===== src/rtl/tdm_demux4_pkg.sv =====
// Shared constants and FSM encoding for the 4-channel TDM demultiplexer.
package tdm_demux4_pkg;

   localparam int unsigned NUM_CH = 4;

   localparam logic [1:0] SLOT0 = 2'd0;
   localparam logic [1:0] SLOT1 = 2'd1;
   localparam logic [1:0] SLOT2 = 2'd2;
   localparam logic [1:0] SLOT3 = 2'd3;

   typedef enum logic {
      HUNT   = 1'b0,
      LOCKED = 1'b1
   } state_t;

endpackage


===== src/rtl/tdm_slot_ctrl.sv =====
// Framing FSM for the TDM demux: tracks the expected slot, flags framing
// violations and produces a one-hot write enable for the channel datapath.
module tdm_slot_ctrl
   import tdm_demux4_pkg::*;
(
   input  logic                clk,
   input  logic                rst,
   input  logic                i_valid,
   input  logic                i_sync,
   output logic [NUM_CH-1:0]   o_wr_en,
   output logic                o_locked,
   output logic [1:0]          o_slot_ptr,
   output logic                o_sync_err
);

   state_t              r_state;
   state_t              w_state_d;
   logic [1:0]          r_ptr;
   logic [1:0]          w_ptr_d;
   logic                r_sync_err;
   logic                w_err;
   logic [NUM_CH-1:0]   w_wr_en;

   // State, slot pointer and registered error pulse.
   always_ff @(posedge clk or posedge rst) begin
      if (rst) begin
         r_state    <= HUNT;
         r_ptr      <= SLOT0;
         r_sync_err <= 1'b0;
      end else begin
         r_state    <= w_state_d;
         r_ptr      <= w_ptr_d;
         r_sync_err <= w_err;
      end
   end

   // Next-state, pointer advance, write steering and violation detection.
   always_comb begin
      w_state_d = r_state;
      w_ptr_d   = r_ptr;
      w_wr_en   = '0;
      w_err     = 1'b0;
      if (i_valid) begin
         unique case (r_state)
            HUNT: begin
               // Words without sync are silently dropped while hunting.
               if (i_sync) begin
                  w_wr_en   = 4'b0001;
                  w_ptr_d   = SLOT1;
                  w_state_d = LOCKED;
               end
            end
            LOCKED: begin
               if (i_sync) begin
                  // Sync always restarts the frame at slot 0; early sync is an error.
                  w_wr_en = 4'b0001;
                  w_ptr_d = SLOT1;
                  w_err   = (r_ptr != SLOT0);
               end else if (r_ptr == SLOT0) begin
                  w_err     = 1'b1;
                  w_ptr_d   = SLOT0;
                  w_state_d = HUNT;
               end else begin
                  w_wr_en = 4'(4'b0001 << r_ptr);
                  w_ptr_d = r_ptr + 2'd1;
               end
            end
            default: begin
               w_state_d = HUNT;
               w_ptr_d   = SLOT0;
            end
         endcase
      end
   end

   assign o_wr_en    = w_wr_en;
   assign o_locked   = (r_state == LOCKED);
   assign o_slot_ptr = r_ptr;
   assign o_sync_err = r_sync_err;

endmodule


===== src/rtl/tdm_demux4.sv =====
// 4-channel TDM demultiplexer: steers slot words into holding registers and
// publishes each complete frame atomically when slot 3 arrives.
module tdm_demux4
   import tdm_demux4_pkg::*;
#(
   parameter int WIDTH = 8
) (
   input  logic                 clk,
   input  logic                 rst,
   input  logic [WIDTH-1:0]     din,
   input  logic                 din_valid,
   input  logic                 frame_sync,
   output logic [4*WIDTH-1:0]   frame_out,
   output logic                 frame_valid,
   output logic                 locked,
   output logic [1:0]           slot_ptr,
   output logic                 sync_err
);

   logic [NUM_CH-1:0]   w_wr_en;
   logic [WIDTH-1:0]    r_ch0;
   logic [WIDTH-1:0]    r_ch1;
   logic [WIDTH-1:0]    r_ch2;
   logic [4*WIDTH-1:0]  r_frame_out;
   logic                r_frame_valid;

   tdm_slot_ctrl u_slot_ctrl (
      .clk        (clk),
      .rst        (rst),
      .i_valid    (din_valid),
      .i_sync     (frame_sync),
      .o_wr_en    (w_wr_en),
      .o_locked   (locked),
      .o_slot_ptr (slot_ptr),
      .o_sync_err (sync_err)
   );

   // Holding registers for slots 0..2; slot 3 goes straight into the frame.
   always_ff @(posedge clk or posedge rst) begin
      if (rst) begin
         r_ch0 <= '0;
         r_ch1 <= '0;
         r_ch2 <= '0;
      end else begin
         if (w_wr_en[0]) r_ch0 <= din;
         if (w_wr_en[1]) r_ch1 <= din;
         if (w_wr_en[2]) r_ch2 <= din;
      end
   end

   // Frame publish: only a slot-3 write updates frame_out and pulses valid.
   always_ff @(posedge clk or posedge rst) begin
      if (rst) begin
         r_frame_out   <= '0;
         r_frame_valid <= 1'b0;
      end else begin
         r_frame_valid <= w_wr_en[3];
         if (w_wr_en[3]) r_frame_out <= {din, r_ch2, r_ch1, r_ch0};
      end
   end

   assign frame_out   = r_frame_out;
   assign frame_valid = r_frame_valid;

endmodule


===== config.mk =====
export PLATFORM = asap7
export DESIGN_NAME = tdm_demux4
export DESIGN_NICKNAME = d
export VERILOG_FILES = /design/src/rtl/tdm_demux4_pkg.sv /design/src/rtl/tdm_slot_ctrl.sv /design/src/rtl/tdm_demux4.sv
export SDC_FILE = /design/constraint.sdc
export NUM_CORES = 1
export LEC_CHECK = 0
export BUFFER_PORTS_ARGS = -buffer_cell BUFx2_ASAP7_75t_R
export CAP_MARGIN = 20
export CORE_MARGIN = 0.75
export CORE_UTILIZATION = 51
export CORNER = TC
export DETAILED_ROUTE_END_ITERATION = 8
export GPL_ROUTABILITY_DRIVEN = 0
export PLACE_DENSITY = 0.77
export SLEW_MARGIN = 40
export SYNTH_ARGS = -nofsm -noshare
export SYNTH_HDL_FRONTEND = slang
export SYNTH_SLANG_ARGS = --single-unit

===== constraint.sdc =====
# times in ps, capacitances in fF
create_clock -name clk -period 220 [get_ports clk]
set_input_delay 33 -clock clk [delete_from_list [all_inputs] [get_ports clk]]
set_output_delay 33 -clock clk [all_outputs]
set_load 2 [all_outputs]

==> report_table.html, run 1 <==
<table>
<tr><th>Metric</th><th>Value</th></tr>
<tr><th colspan="2">Die</th></tr>
<tr><td>Die Y</td><td>10.2 um</td></tr>
<tr><td>Die area</td><td>105 um^2</td></tr>
<tr><td>Starting Density</td><td>51.9%</td></tr>
<tr><td># rows</td><td>32</td></tr>
<tr><td>Horizontal extent of the die</td><td>10.2 um</td></tr>
<tr><td>Boundary Pins</td><td>49</td></tr>
<tr><td>Core area</td><td>75.1 um^2</td></tr>
<tr><th colspan="2">Power and ir drop</th></tr>
<tr><td>Maximum ir drop on the vdd rail</td><td>5.56 mV</td></tr>
<tr><td>Design Power</td><td>1.35 mW</td></tr>
<tr><td>Leakage Power</td><td>36.4 nW</td></tr>
<tr><td>Cell Pwr Density</td><td>26500 mW/mm^2</td></tr>
<tr><th colspan="2">Critical path</th></tr>
<tr><td>Endpoint of the worst register-to-register path</td><td>frame_out[27]</td></tr>
<tr><td>Required time at the worst-slack endpoint</td><td>268 ps</td></tr>
<tr><td>Worst Setup Start Kind</td><td>register</td></tr>
<tr><td>R2r startpoint</td><td>u_slot_ctrl.o_locked</td></tr>
<tr><td>Category of the critical setup timing path</td><td>reg2reg</td></tr>
<tr><td>Endpoint of the most critical setup path</td><td>frame_out[27]</td></tr>
<tr><td>Critical path capture point type</td><td>register</td></tr>
<tr><td>Worst Path Arrival</td><td>284 ps</td></tr>
<tr><td>Worst Reg-to-Reg Cells</td><td>5</td></tr>
<tr><td>Highest net fanout along the worst path</td><td>15</td></tr>
<tr><td>CP Launch Point</td><td>u_slot_ctrl.o_locked</td></tr>
<tr><td>Slack of the worst reg-to-reg path</td><td>-16 ps</td></tr>
<tr><th colspan="2">Cells and area</th></tr>
<tr><td>Final cell utilization of the core</td><td>67.8%</td></tr>
<tr><td>Most common cell after layout, fill and taps aside</td><td>BUFx2_ASAP7_75t_R</td></tr>
<tr><td>Most used cells in the layout excluding fill and tap cells</td><td>BUFx2_ASAP7_75t_R, DFFASRHQNx1_ASAP7_75t_R, TIEHIx1_ASAP7_75t_R</td></tr>
<tr><td>Share of layout cells above drive strength 1</td><td>45.1%</td></tr>
<tr><td>Fin nets</td><td>397</td></tr>
<tr><td>Synth-to-layout area growth</td><td>30.6%</td></tr>
<tr><td>Count of filler cells inserted in the layout</td><td>389</td></tr>
<tr><td>Total area of multi-input combinational cells</td><td>12.4 um^2</td></tr>
<tr><td>Post-layout instance count excluding filler cells</td><td>454</td></tr>
<tr><td>Register area</td><td>23.1 um^2</td></tr>
<tr><td>Inserted Diodes</td><td>0</td></tr>
<tr><th colspan="2">Run status</th></tr>
<tr><td>Run status</td><td>finished with violations</td></tr>
<tr><td>Failing checks</td><td>negative setup slack</td></tr>
<tr><th colspan="2">STA</th></tr>
<tr><td>RSZ-0062 raised after global routing</td><td>yes</td></tr>
<tr><td>Setup TNS after final layout</td><td>-556 ps</td></tr>
<tr><td>Share of the clock period used by the worst path after layout</td><td>107%</td></tr>
<tr><td>Transition at the pin with the smallest max-transition slack</td><td>98.4 ps</td></tr>
<tr><td>F_max</td><td>4230 MHz</td></tr>
<tr><td>Worst Setup Slack, final</td><td>-16.1 ps</td></tr>
<tr><td>Final count of pins violating max slew</td><td>0</td></tr>
<tr><td>Final setup violating endpoints</td><td>51</td></tr>
<tr><td>Worst rel slew slack</td><td>69.3%</td></tr>
<tr><td>Final hold vios</td><td>0</td></tr>
<tr><td>Worst clock skew</td><td>5.62 ps</td></tr>
<tr><td>Minimum clock period after layout</td><td>236 ps</td></tr>
<tr><th colspan="2">Yosys</th></tr>
<tr><td>Top cell type's share of synthesized area</td><td>59.3%</td></tr>
<tr><td>Sequential fraction of the synthesis area</td><td>59.3%</td></tr>
<tr><td>Count of mapped cells out of synthesis</td><td>243</td></tr>
<tr><td>Adder-Cell Fraction of Synth Area</td><td>0%</td></tr>
<tr><td>Post-Syn Area per Cell</td><td>0.160 um^2</td></tr>
<tr><td>Synth unique cells</td><td>17</td></tr>
<tr><td>Largest family of logic cells by synthesized area</td><td>compound AO/OA/AOI/OAI gates</td></tr>
<tr><td>Area fraction in and, or, nand and nor cells after synthesis</td><td>14.8%</td></tr>
<tr><td>#FFs+latches synth</td><td>61</td></tr>
<tr><td>Cell area after technology mapping</td><td>39.0 um^2</td></tr>
<tr><td>XOR/XNOR share of the synthesized area</td><td>0%</td></tr>
<tr><td>Compound-Gate Fraction of Synth Area</td><td>16.5%</td></tr>
<tr><td>Cell type contributing the most total cell area after synthesis</td><td>DFFASRHQNx1_ASAP7_75t_R</td></tr>
<tr><td>Yosys warning total</td><td>1</td></tr>
<tr><td>Main area contributors after synthesis</td><td>DFFASRHQNx1_ASAP7_75t_R, OA21x2_ASAP7_75t_R, NAND2x1_ASAP7_75t_R</td></tr>
<tr><th colspan="2">GRT</th></tr>
<tr><td>GR Overflow Total</td><td>0</td></tr>
<tr><td>Vias in the first global route</td><td>2468</td></tr>
<tr><td>First-pass GRT wire length</td><td>1.10 mm</td></tr>
<tr><td>GRT Resource Usage Total</td><td>8.65%</td></tr>
<tr><td>Pin count of the biggest net entering global routing</td><td>28</td></tr>
<tr><th colspan="2">Worst hold path</th></tr>
<tr><td>Class of the tightest hold or removal check</td><td>in2async</td></tr>
<tr><th colspan="2">Place</th></tr>
<tr><td>Port buffer count</td><td>48</td></tr>
<tr><td>Estimated wirelength of the detail-placed design</td><td>493 um</td></tr>
<tr><td>Post-Place Cells</td><td>421</td></tr>
<tr><th colspan="2">Drt</th></tr>
<tr><td>Via count</td><td>2533</td></tr>
<tr><td>Length of routed M3 wiring</td><td>339 um</td></tr>
<tr><td>Remaining routing DRC violations</td><td>0</td></tr>
<tr><td>Routed via count divided by cell count</td><td>5.58</td></tr>
<tr><td>Post-DR wirelength/cell</td><td>1.49 um</td></tr>
<tr><td>Drt initial violations</td><td>26</td></tr>
<tr><td>Antenna Violating Nets Remaining</td><td>0</td></tr>
<tr><td>Routed WL</td><td>677 um</td></tr>
<tr><td>M4 wirelength from detailed routing</td><td>62 um</td></tr>
<tr><td>M2 layer wirelength in the final routing</td><td>243 um</td></tr>
<tr><td>Count of TritonRoute iterations in the first routing pass</td><td>3</td></tr>
<tr><th colspan="2">CTS</th></tr>
<tr><td>Total clock sinks</td><td>61</td></tr>
<tr><td>CTS tree</td><td>built</td></tr>
<tr><td>Worst-Skew Late Latency</td><td>64 ps</td></tr>
<tr><td>Maximum buffer depth of the clock tree</td><td>2</td></tr>
<tr><td>Number of buffers added by the clock tree synthesis step</td><td>9</td></tr>
<tr><td>Clock edge transition at the registers on the reported setup and hold paths</td><td>33 ps</td></tr>
<tr><td>H-tree depth reported by CTS</td><td>3</td></tr>
<tr><td>Root buf cell</td><td>BUFx2_ASAP7_75t_R</td></tr>
<tr><th colspan="2">Job</th></tr>
<tr><td>Max capacitance violation total</td><td>0</td></tr>
</table>
## cell families after synthesis
kind of cell    Yosys count
flops                    61
compound gates           63
buf+inv                  53
simple gates             65
other cells               1
## sequential cells by signal, indices dropped and copies added, names as in the netlist
name,flops
r_ch0,8
u_slot_ctrl.o_locked,1
r_ch2,8
frame_out,32
u_slot_ctrl.o_sync_err,1
r_ch1,8
u_slot_ctrl.o_slot_ptr,2
frame_valid,1
## cells in the mapped netlist
cell and n:
OAI21x1_ASAP7_75t_R 1, INVx5_ASAP7_75t_R 1, BUFx6f_ASAP7_75t_R 3, NAND2x1_ASAP7_75t_R 51, OR2x2_ASAP7_75t_R 8, INVx2_ASAP7_75t_R 3, BUFx2_ASAP7_75t_R 1, TIEHIx1_ASAP7_75t_R 1
INVx1_ASAP7_75t_R 37, OA21x2_ASAP7_75t_R 58, OR5x1_ASAP7_75t_R 3, AND3x1_ASAP7_75t_R 3, BUFx12f_ASAP7_75t_R 3, DFFASRHQNx1_ASAP7_75t_R 61, AO21x1_ASAP7_75t_R 3, BUFx3_ASAP7_75t_R 5
OA211x2_ASAP7_75t_R 1
## worst min path at each step
stage          depth (start not counted)  startpoint       endpoint
2_1_floorplan                          1      din[0]       r_ch0[0]
3_3_place_gp                           2         rst  frame_out[20]
3_5_place_dp                           2         rst   frame_out[9]
4_1_cts                                3         rst  frame_out[16]
5_1_grt                                3         rst  frame_out[10]
6_report                               3         rst  frame_out[10]
## critical path, stage by stage (launching register included)
cell                     delay (ps)
DFFASRHQNx1_ASAP7_75t_R          67
BUFx3_ASAP7_75t_R                24
OR5x1_ASAP7_75t_R                56
INVx5_ASAP7_75t_R                18
BUFx6f_ASAP7_75t_R               26
OA21x2_ASAP7_75t_R               25
## metal layers
metal,track usage (%),part of all wire [%],up-vias
M6,0,0,0
M1,-,-,977
M3,17.6,50,144
M7,0,0,-
M4,2.57,9.2,38
M5,3.88,4.7,0
M2,18.5,36,1374
## area by class of cell
type / instances / share of cell area [%]
clock buffers: 12 / 2.38
multi-input cells: 128 / 24.4
tie cells: 61 / 5.24
well taps: 64 / 3.66
flip-flops and latches: 61 / 45.4
repair buffers: 83 / 14.4
inverters: 41 / 3.81
clock inverters: 4 / 0.687
## through the flow
stage | instance area, um^2 | setup WS, ps | hold WS (ps)
floorplan | 42.0 | -17.2 | 43.7
global placement | 47.2 | 0.193 | 58.7
detailed placement | 47.2 | -3.60 | 59.5
CTS | 50.1 | -14.3 | 2.58
global route | 50.9 | -21.6 | 0.615
finish | 50.9 | -16.1 | 2.00
## power breakdown
part	leakage [nW]	switching (mW)	internal (mW)
logic	23.4	0.235	0.287
clock network	1.81	0.125	0.0989
registers	11.2	0.0761	0.527
## repair_timing
action / 4_1_cts / 5_1_grt
pin swaps: 1 / 1
gates cloned: 0 / 1
setup buffers: 3 / 4
gates resized for setup: 11 / 8
endpoints found under the setup margin: 43 / 52
endpoints found under the hold margin: 45 / 0
hold buffers: 9 / 0
No activity file was read; power rests on OpenSTA's default activity.
==> run 2: changes to the inputs <==
--- a/config.mk
+++ b/config.mk
@@ -12,6 +12,7 @@
 export CORNER = TC
 export DETAILED_ROUTE_END_ITERATION = 8
 export GPL_ROUTABILITY_DRIVEN = 0
+export HOLD_SLACK_MARGIN = 10.0
 export PLACE_DENSITY = 0.77
 export SLEW_MARGIN = 40
 export SYNTH_ARGS = -nofsm -noshare
==> run 2 against run 1 <==
Compared with the run above: the run still ends with negative setup slack unresolved; critical path depth unchanged; clock power barely moved; combinational power up 1%; wire length grew 3.4%; utilization increased by 1.3 points.
==> report_table.html, run 2 (same netlist as run 1, synthesis figures left out) <==
<table>
<tr><th>Metric</th><th>Value</th></tr>
<tr><th colspan="2">Die</th></tr>
<tr><td># rows</td><td>32 (unchanged)</td></tr>
<tr><td>Horizontal extent of the die</td><td>10.2 um (unchanged)</td></tr>
<tr><td>Die Y</td><td>10.2 um (unchanged)</td></tr>
<tr><td>Die area</td><td>105 um^2 (unchanged)</td></tr>
<tr><td>Starting Density</td><td>51.9% (unchanged)</td></tr>
<tr><td>Core area</td><td>75.1 um^2 (unchanged)</td></tr>
<tr><td>Boundary Pins</td><td>49 (unchanged)</td></tr>
<tr><th colspan="2">Drt</th></tr>
<tr><td>Routed via count divided by cell count</td><td>5.65 (+1.2%)</td></tr>
<tr><td>Routed WL</td><td>700 um (+3.4%)</td></tr>
<tr><td>Via count</td><td>2631 (+3.9%)</td></tr>
<tr><td>Drt initial violations</td><td>24 (-7.7%)</td></tr>
<tr><td>Antenna Violating Nets Remaining</td><td>0 (unchanged)</td></tr>
<tr><td>Post-DR wirelength/cell</td><td>1.50 um (+0.73%)</td></tr>
<tr><td>Count of TritonRoute iterations in the first routing pass</td><td>3 (unchanged)</td></tr>
<tr><td>Remaining routing DRC violations</td><td>0 (unchanged)</td></tr>
<tr><th colspan="2">Cells and area</th></tr>
<tr><td>Inserted Diodes</td><td>0 (unchanged)</td></tr>
<tr><td>Most used cells in the layout excluding fill and tap cells</td><td>BUFx2_ASAP7_75t_R, DFFASRHQNx1_ASAP7_75t_R, TIEHIx1_ASAP7_75t_R</td></tr>
<tr><td>Final cell utilization of the core</td><td>69.1% (+1.3 points)</td></tr>
<tr><td>Largest register FFs</td><td>32 (unchanged)</td></tr>
<tr><td>Fin nets</td><td>409 (+3.0%)</td></tr>
<tr><td>Most common cell after layout, fill and taps aside</td><td>BUFx2_ASAP7_75t_R</td></tr>
<tr><td>Synth-to-layout area growth</td><td>33.2%</td></tr>
<tr><td>Share of layout cells above drive strength 1</td><td>46.8% (+1.6 points)</td></tr>
<tr><th colspan="2">CTS</th></tr>
<tr><td>Clock edge transition at the registers on the reported setup and hold paths</td><td>33 ps (about the same)</td></tr>
<tr><td>Maximum buffer depth of the clock tree</td><td>2 (unchanged)</td></tr>
<tr><td>Root buf cell</td><td>BUFx2_ASAP7_75t_R</td></tr>
<tr><td>CTS tree</td><td>built</td></tr>
<tr><td>Total clock sinks</td><td>61 (unchanged)</td></tr>
<tr><td>H-tree depth reported by CTS</td><td>3 (unchanged)</td></tr>
<tr><td>Number of buffers added by the clock tree synthesis step</td><td>9 (unchanged)</td></tr>
<tr><td>Worst-Skew Late Latency</td><td>64 ps (about the same)</td></tr>
<tr><th colspan="2">Critical path</th></tr>
<tr><td>Required time at the worst-slack endpoint</td><td>267 ps (about the same)</td></tr>
<tr><td>Worst Path Arrival</td><td>284 ps (about the same)</td></tr>
<tr><td>Category of the critical setup timing path</td><td>reg2reg</td></tr>
<tr><td>Critical path capture point type</td><td>register</td></tr>
<tr><td>Highest net fanout along the worst path</td><td>14 (-1)</td></tr>
<tr><td>Worst Setup Start Kind</td><td>register</td></tr>
<tr><th colspan="2">GRT</th></tr>
<tr><td>GR Overflow Total</td><td>0 (unchanged)</td></tr>
<tr><td>M2 Resource Use GR</td><td>18.9% (+0.46 points)</td></tr>
<tr><td>First-pass GRT wire length</td><td>1.12 mm (+1.8%)</td></tr>
<tr><td>Pin count of the biggest net entering global routing</td><td>28 (unchanged)</td></tr>
<tr><td>Vias in the first global route</td><td>2496 (+1.1%)</td></tr>
<tr><td>GR Util M3</td><td>17.7% (+0.12 points)</td></tr>
<tr><td>GRT Resource Usage Total</td><td>8.77% (+0.11 points)</td></tr>
<tr><td>GR peak layer</td><td>M2</td></tr>
<tr><td>Global-route M4 utilization</td><td>2.65% (+0.080 points)</td></tr>
<tr><th colspan="2">Worst hold path</th></tr>
<tr><td>Class of the tightest hold or removal check</td><td>in2reg</td></tr>
<tr><th colspan="2">Power and ir drop</th></tr>
<tr><td>Psw</td><td>0.437 mW (+0.42%)</td></tr>
<tr><td>Clock share of power</td><td>16.6% (about the same)</td></tr>
<tr><td>Fraction of power consumed by combinational cells</td><td>38.9% (+0.2 points)</td></tr>
<tr><td>Internal power summed over all cells</td><td>0.916 mW (+0.33%)</td></tr>
<tr><td>Fraction of power spent switching nets</td><td>32.3% (about the same)</td></tr>
<tr><td>Cell Pwr Density</td><td>26100 mW/mm^2 (-1.6%)</td></tr>
<tr><td>Maximum ir drop on the vdd rail</td><td>5.57 mV (+0.25%)</td></tr>
<tr><td>Leakage Power</td><td>37.6 nW (+3.3%)</td></tr>
<tr><td>Sequential Power Share</td><td>44.6% (about the same)</td></tr>
<tr><th colspan="2">STA</th></tr>
<tr><td>Worst Setup Slack, final</td><td>-16.9 ps (-0.765 ps)</td></tr>
<tr><td>Share of the clock period used by the worst path after layout</td><td>108% (+0.35 points)</td></tr>
<tr><td>F_max</td><td>4220 MHz (-0.32%)</td></tr>
<tr><td>Final hold vios</td><td>0 (unchanged)</td></tr>
<tr><td>Minimum clock period after layout</td><td>237 ps (+0.766 ps)</td></tr>
<tr><td>Worst clock skew</td><td>5.54 ps (-0.0852 ps)</td></tr>
<tr><td>Final count of pins violating max slew</td><td>0 (unchanged)</td></tr>
<tr><td>Transition at the pin with the smallest max-transition slack</td><td>97.5 ps (-0.827 ps)</td></tr>
<tr><td>RSZ-0062 raised after global routing</td><td>yes</td></tr>
<tr><td>Worst rel slew slack</td><td>69.5% (+0.26 points)</td></tr>
<tr><td>Final setup violating endpoints</td><td>52 (+2.0%)</td></tr>
<tr><th colspan="2">Place</th></tr>
<tr><td>Estimated wirelength of the detail-placed design</td><td>493 um (unchanged)</td></tr>
<tr><td>Port buffer count</td><td>48 (unchanged)</td></tr>
<tr><td>Pre-CTS setup slack</td><td>-3.60 ps (unchanged)</td></tr>
<tr><th colspan="2">Job</th></tr>
<tr><td>Max capacitance violation total</td><td>0 (unchanged)</td></tr>
<tr><th colspan="2">Run status</th></tr>
<tr><td>Failing checks</td><td>negative setup slack</td></tr>
<tr><td>Run status</td><td>finished with violations</td></tr>
</table>
## run 2: cell types whose count changed in the layout (fill, tap and decap cells not counted), sizes merged
| cell | before | now |
|---|---|---|
| BUF | 95 | 107 |
## run 2: per-layer routing
layer | routed length (um) | up-vias
M2 | 248 | 1427
M6 | 0 | 0
M5 | 30 | 0
M7 | 0 | -
M4 | 67 | 38
M3 | 355 | 165
M1 | - | 1001
## run 2: cell type report
cell class / instances / area (um^2)
multi-input cells: 128 / 12.4
tie cells: 61 / 2.67
repair buffers: 95 / 8.34
well taps: 64 / 1.87
fillers: 379 / 23.2
inverters: 41 / 1.94
clock buffers: 12 / 1.21
clock inverters: 4 / 0.350
flip-flops and latches: 61 / 23.1
## run 2: metrics by stage
stage	total power, mW	cells	setup TNS (ps)	hold WS [ps]	instance area [um^2]
2_1_floorplan	0.949	303	-550	43.7	42.0
3_3_place_gp	1.09	421	0	58.7	47.2
3_5_place_dp	1.10	421	-73.5	59.5	47.2
4_1_cts	1.34	455	-461	10.1	50.6
5_1_grt	1.40	466	-840	11.8	51.9
6_report	1.35	466	-538	15.7	51.9
## run 2: worst max-delay path: stages, from the launching register on
cell and delay (ps):
DFFASRHQNx1_ASAP7_75t_R 67, BUFx3_ASAP7_75t_R 24, OR5x1_ASAP7_75t_R 56, INVx5_ASAP7_75t_R 20
BUFx6f_ASAP7_75t_R 26, OA21x2_ASAP7_75t_R 24
## run 2: power groups by stage
stage	Combinational (mW)	Clock, mW	Sequential (mW)
5_1_grt	0.553	0.236	0.611
4_1_cts	0.513	0.224	0.601
3_5_place_dp	0.491	0	0.611
6_report	0.526	0.224	0.603
3_3_place_gp	0.483	0	0.610
2_1_floorplan	0.344	0	0.605
## run 2: worst paths after layout
kind,slack [ps],start,end,cells past startpoint
worst max-delay path,-17,u_slot_ctrl.o_locked,frame_out[5],5
worst min-delay path,16,din_valid,u_slot_ctrl.o_slot_ptr[0],4
worst max register to register,-17,u_slot_ctrl.o_locked,frame_out[5],5
worst min register to register,66,r_ch1[4],frame_out[12],2
max in group asynchronous,119,rst,frame_out[26],5
min in group asynchronous,19,rst,frame_out[11],4
## run 2: timing repair
| item | CTS | global route |
|---|---|---|
| cloned | 0 | 1 |
| setup endpoints to repair | 43 | 52 |
| hold buffers | 15 | 6 |
| endpoints found under the hold margin | 53 | 15 |
| pin swaps | 1 | 2 |
| gates resized for setup | 11 | 9 |
| setup buffers | 3 | 4 |
==> run 3: changes to the inputs <==
--- a/config.mk
+++ b/config.mk
@@ -7,7 +7,6 @@
 export LEC_CHECK = 0
 export BUFFER_PORTS_ARGS = -buffer_cell BUFx2_ASAP7_75t_R
 export CAP_MARGIN = 20
-export CORE_MARGIN = 0.75
 export CORE_UTILIZATION = 51
 export CORNER = TC
 export DETAILED_ROUTE_END_ITERATION = 8
@@ -18,3 +17,4 @@
 export SYNTH_ARGS = -nofsm -noshare
 export SYNTH_HDL_FRONTEND = slang
 export SYNTH_SLANG_ARGS = --single-unit
+export TNS_END_PERCENT = 5
==> run 3 against run 2 <==
Compared with the run above: the flow still finishes with violations (negative setup slack); critical endpoint unchanged; via count is 1.3% lower; design area is 2.1% lower; final cell count is 1.3% lower; power is 2.8% lower; sequential power is 0.7% lower; clock power is 8% lower.
==> report_table.html, run 3 (same netlist as run 1, synthesis figures left out) <==
<table>
<tr><th>Metric</th><th>Value</th></tr>
<tr><th colspan="2">GRT</th></tr>
<tr><td>First-pass GRT wire length</td><td>1.09 mm (-2.1%)</td></tr>
<tr><td>GR Overflow Total</td><td>0 (unchanged)</td></tr>
<tr><td>GRT Resource Usage Total</td><td>7.83% (-0.94 points)</td></tr>
<tr><td>Pin count of the biggest net entering global routing</td><td>38 (+36%)</td></tr>
<tr><td>Vias in the first global route</td><td>2287 (-8.4%)</td></tr>
<tr><th colspan="2">STA</th></tr>
<tr><td>F_max</td><td>4250 MHz (+0.64%)</td></tr>
<tr><td>Share of the clock period used by the worst path after layout</td><td>107% (-0.68 points)</td></tr>
<tr><td>Worst rel slew slack</td><td>80.8% (+11 points)</td></tr>
<tr><td>Worst Setup Slack, final</td><td>-15.4 ps (+1.51 ps)</td></tr>
<tr><td>Worst clock skew</td><td>5.49 ps (-0.0447 ps)</td></tr>
<tr><td>Minimum clock period after layout</td><td>235 ps (-1.51 ps)</td></tr>
<tr><td>Transition at the pin with the smallest max-transition slack</td><td>61.3 ps (-36.2 ps)</td></tr>
<tr><td>RSZ-0062 raised after global routing</td><td>yes</td></tr>
<tr><td>Post-Route Hold Slack</td><td>16.7 ps (+1.00 ps)</td></tr>
<tr><td>Final count of pins violating max slew</td><td>0 (unchanged)</td></tr>
<tr><td>Final setup violating endpoints</td><td>51 (-1.9%)</td></tr>
<tr><td>Final hold vios</td><td>0 (unchanged)</td></tr>
<tr><th colspan="2">CTS</th></tr>
<tr><td>Root buf cell</td><td>BUFx2_ASAP7_75t_R</td></tr>
<tr><td>Clock edge transition at the registers on the reported setup and hold paths</td><td>28 ps (-5 ps)</td></tr>
<tr><td>Worst-Skew Late Latency</td><td>63 ps (about the same)</td></tr>
<tr><td>Maximum buffer depth of the clock tree</td><td>2 (unchanged)</td></tr>
<tr><td>CTS tree</td><td>built</td></tr>
<tr><td>Number of buffers added by the clock tree synthesis step</td><td>9 (unchanged)</td></tr>
<tr><td>Total clock sinks</td><td>61 (unchanged)</td></tr>
<tr><td>H-tree depth reported by CTS</td><td>3 (unchanged)</td></tr>
<tr><th colspan="2">Critical path</th></tr>
<tr><td>Required time at the worst-slack endpoint</td><td>266 ps (-2 ps)</td></tr>
<tr><td>Worst Path Arrival</td><td>281 ps (-3 ps)</td></tr>
<tr><td>Slack of the worst reg-to-reg path</td><td>-15 ps (+2 ps)</td></tr>
<tr><td>Category of the critical setup timing path</td><td>reg2reg</td></tr>
<tr><td>R2r startpoint</td><td>u_slot_ctrl.o_slot_ptr[1]</td></tr>
<tr><td>Critical path capture point type</td><td>register</td></tr>
<tr><td>Worst Setup Start Kind</td><td>register</td></tr>
<tr><td>Worst Reg-to-Reg Cells</td><td>5 (unchanged)</td></tr>
<tr><td>Endpoint of the worst register-to-register path</td><td>frame_out[5]</td></tr>
<tr><td>Highest net fanout along the worst path</td><td>14 (unchanged)</td></tr>
<tr><th colspan="2">Die</th></tr>
<tr><td>Boundary Pins</td><td>49 (unchanged)</td></tr>
<tr><td>Starting Density</td><td>51.9% (unchanged)</td></tr>
<tr><td># rows</td><td>32 (unchanged)</td></tr>
<tr><td>Horizontal extent of the die</td><td>10.7 um (+4.9%)</td></tr>
<tr><td>Core area</td><td>75.1 um^2 (unchanged)</td></tr>
<tr><td>Die area</td><td>115 um^2 (+10%)</td></tr>
<tr><td>Die Y</td><td>10.7 um (+4.9%)</td></tr>
<tr><th colspan="2">Cells and area</th></tr>
<tr><td>Fin nets</td><td>403 (-1.5%)</td></tr>
<tr><td>Final cell utilization of the core</td><td>67.6% (-1.5 points)</td></tr>
<tr><td>Inserted Diodes</td><td>0 (unchanged)</td></tr>
<tr><td>Synth-to-layout area growth</td><td>30.3%</td></tr>
<tr><td>Post-layout instance count excluding filler cells</td><td>460 (-1.3%)</td></tr>
<tr><td>Share of layout cells above drive strength 1</td><td>44.9% (-1.8 points)</td></tr>
<tr><td>Largest register FFs</td><td>32 (unchanged)</td></tr>
<tr><td>Most used cells in the layout excluding fill and tap cells</td><td>BUFx2_ASAP7_75t_R, DFFASRHQNx1_ASAP7_75t_R, TIEHIx1_ASAP7_75t_R</td></tr>
<tr><td>Most common cell after layout, fill and taps aside</td><td>BUFx2_ASAP7_75t_R</td></tr>
<tr><th colspan="2">Drt</th></tr>
<tr><td>Via count</td><td>2596 (-1.3%)</td></tr>
<tr><td>Routed via count divided by cell count</td><td>5.64 (about the same)</td></tr>
<tr><td>Post-DR wirelength/cell</td><td>1.51 um (+0.29%)</td></tr>
<tr><td>M4 wirelength from detailed routing</td><td>78 um (+16%)</td></tr>
<tr><td>Routed WL</td><td>693 um (-1.0%)</td></tr>
<tr><td>Antenna Violating Nets Remaining</td><td>0 (unchanged)</td></tr>
<tr><td>M2 layer wirelength in the final routing</td><td>244 um (-1.6%)</td></tr>
<tr><td>Drt initial violations</td><td>56 (+130%)</td></tr>
<tr><td>Count of TritonRoute iterations in the first routing pass</td><td>4 (+1)</td></tr>
<tr><td>Remaining routing DRC violations</td><td>0 (unchanged)</td></tr>
<tr><td>Length of routed M3 wiring</td><td>330 um (-7.0%)</td></tr>
<tr><th colspan="2">Power and ir drop</th></tr>
<tr><td>Design Power</td><td>1.31 mW (-2.8%)</td></tr>
<tr><td>Cell Pwr Density</td><td>25900 mW/mm^2 (-0.71%)</td></tr>
<tr><td>Maximum ir drop on the vdd rail</td><td>5.86 mV (+5.2%)</td></tr>
<tr><td>Leakage Power</td><td>35.7 nW (-5.0%)</td></tr>
<tr><th colspan="2">Place</th></tr>
<tr><td>Estimated wirelength of the detail-placed design</td><td>479 um (-2.7%)</td></tr>
<tr><td>Port buffer count</td><td>48 (unchanged)</td></tr>
<tr><td>Post-Place Cells</td><td>423 (+0.48%)</td></tr>
<tr><th colspan="2">Worst hold path</th></tr>
<tr><td>Hold Startpoint</td><td>din_valid</td></tr>
<tr><td>Class of the tightest hold or removal check</td><td>in2reg</td></tr>
<tr><td>Hold Path Sink</td><td>u_slot_ctrl.o_slot_ptr[1]</td></tr>
<tr><td>Cells on Worst Hold Path</td><td>4 (unchanged)</td></tr>
<tr><th colspan="2">Run status</th></tr>
<tr><td>Run status</td><td>finished with violations</td></tr>
<tr><td>Failing checks</td><td>negative setup slack</td></tr>
<tr><th colspan="2">Job</th></tr>
<tr><td>Max capacitance violation total</td><td>0 (unchanged)</td></tr>
</table>
run 3: cell types whose count changed in the layout (fill, tap and decap cells not counted):
cell / change
NAND2x1_ASAP7_75t_R: +4
NAND2x2_ASAP7_75t_R: -4
BUFx3_ASAP7_75t_R: -2
BUFx12f_ASAP7_75t_R: -1
BUFx6f_ASAP7_75t_R: -1
BUFx8_ASAP7_75t_R: -1
INVx3_ASAP7_75t_R: +1
INVx4_ASAP7_75t_R: -1
INVx5_ASAP7_75t_R: -1
run 3: power breakdown:
part / total (mW) / internal [mW] / switching [mW]
logic: 0.511 / 0.279 / 0.232
registers: 0.599 / 0.527 / 0.0711
clock network: 0.205 / 0.0890 / 0.116
total: 1.31 / 0.896 / 0.419
run 3: how the worst max path moves through the flow:
stage                         end  slack (ps)                 startpoint  cells after the start
floorplan                r_ch2[0]         -17  u_slot_ctrl.o_slot_ptr[0]                      6
global placement         r_ch2[4]           3       u_slot_ctrl.o_locked                      5
detailed placement       r_ch2[4]        -0.5  u_slot_ctrl.o_slot_ptr[0]                      6
CTS                 frame_out[19]         -16  u_slot_ctrl.o_slot_ptr[1]                      5
global route          slot_ptr[0]         -21  u_slot_ctrl.o_slot_ptr[0]                      4
finish               frame_out[5]         -15  u_slot_ctrl.o_slot_ptr[1]                      5
run 3: worst max-delay path, stage by stage (launching register included):
cell and delay [ps]:
DFFASRHQNx1_ASAP7_75t_R 70, BUFx3_ASAP7_75t_R 25, OR5x1_ASAP7_75t_R 52, INVx5_ASAP7_75t_R 20
BUFx6f_ASAP7_75t_R 27, OA21x2_ASAP7_75t_R 24
run 3: repair_timing:
item | CTS | global route
pin swaps | 0 | 1
hold endpoints to repair | 37 | 16
gates resized for setup | 8 | 2
setup buffers | 2 | 0
endpoints found under the setup margin | 22 | 51
gates cloned | 0 | 0
hold buffers | 12 | 7
run 3: stage by stage:
stage	worst slack (ps)	TNS [ps]	cell area [um^2]
global route	-21.4	-718	50.8
floorplan	-17.2	-554	42.0
detailed placement	-0.477	-0.693	47.5
global placement	3.49	0	47.5
CTS	-16.5	-476	50.2
finish	-15.4	-518	50.8
run 3: layer usage:
metal	up-vias	global-route usage, %	share of wire (%)
M7	-	0	0
M5	0	3.73	5.8
M2	1410	17.9	35
M6	0	0	0
M1	989	-	-
M4	36	3.05	11
M3	161	14.4	48
run 3: layout make-up:
| type | count | area, um^2 |
|---|---|---|
| Fill cell | 386 | 24.3 |
| Sequential cell | 61 | 23.1 |
| Inverter | 41 | 1.95 |
| Timing Repair Buffer | 89 | 7.61 |
| Multi-Input combinational cell | 128 | 12.2 |
| Tie cell | 61 | 2.67 |
| Tap cell | 64 | 1.87 |
| Clock buffer | 13 | 1.18 |
| Clock inverter | 3 | 0.219 |
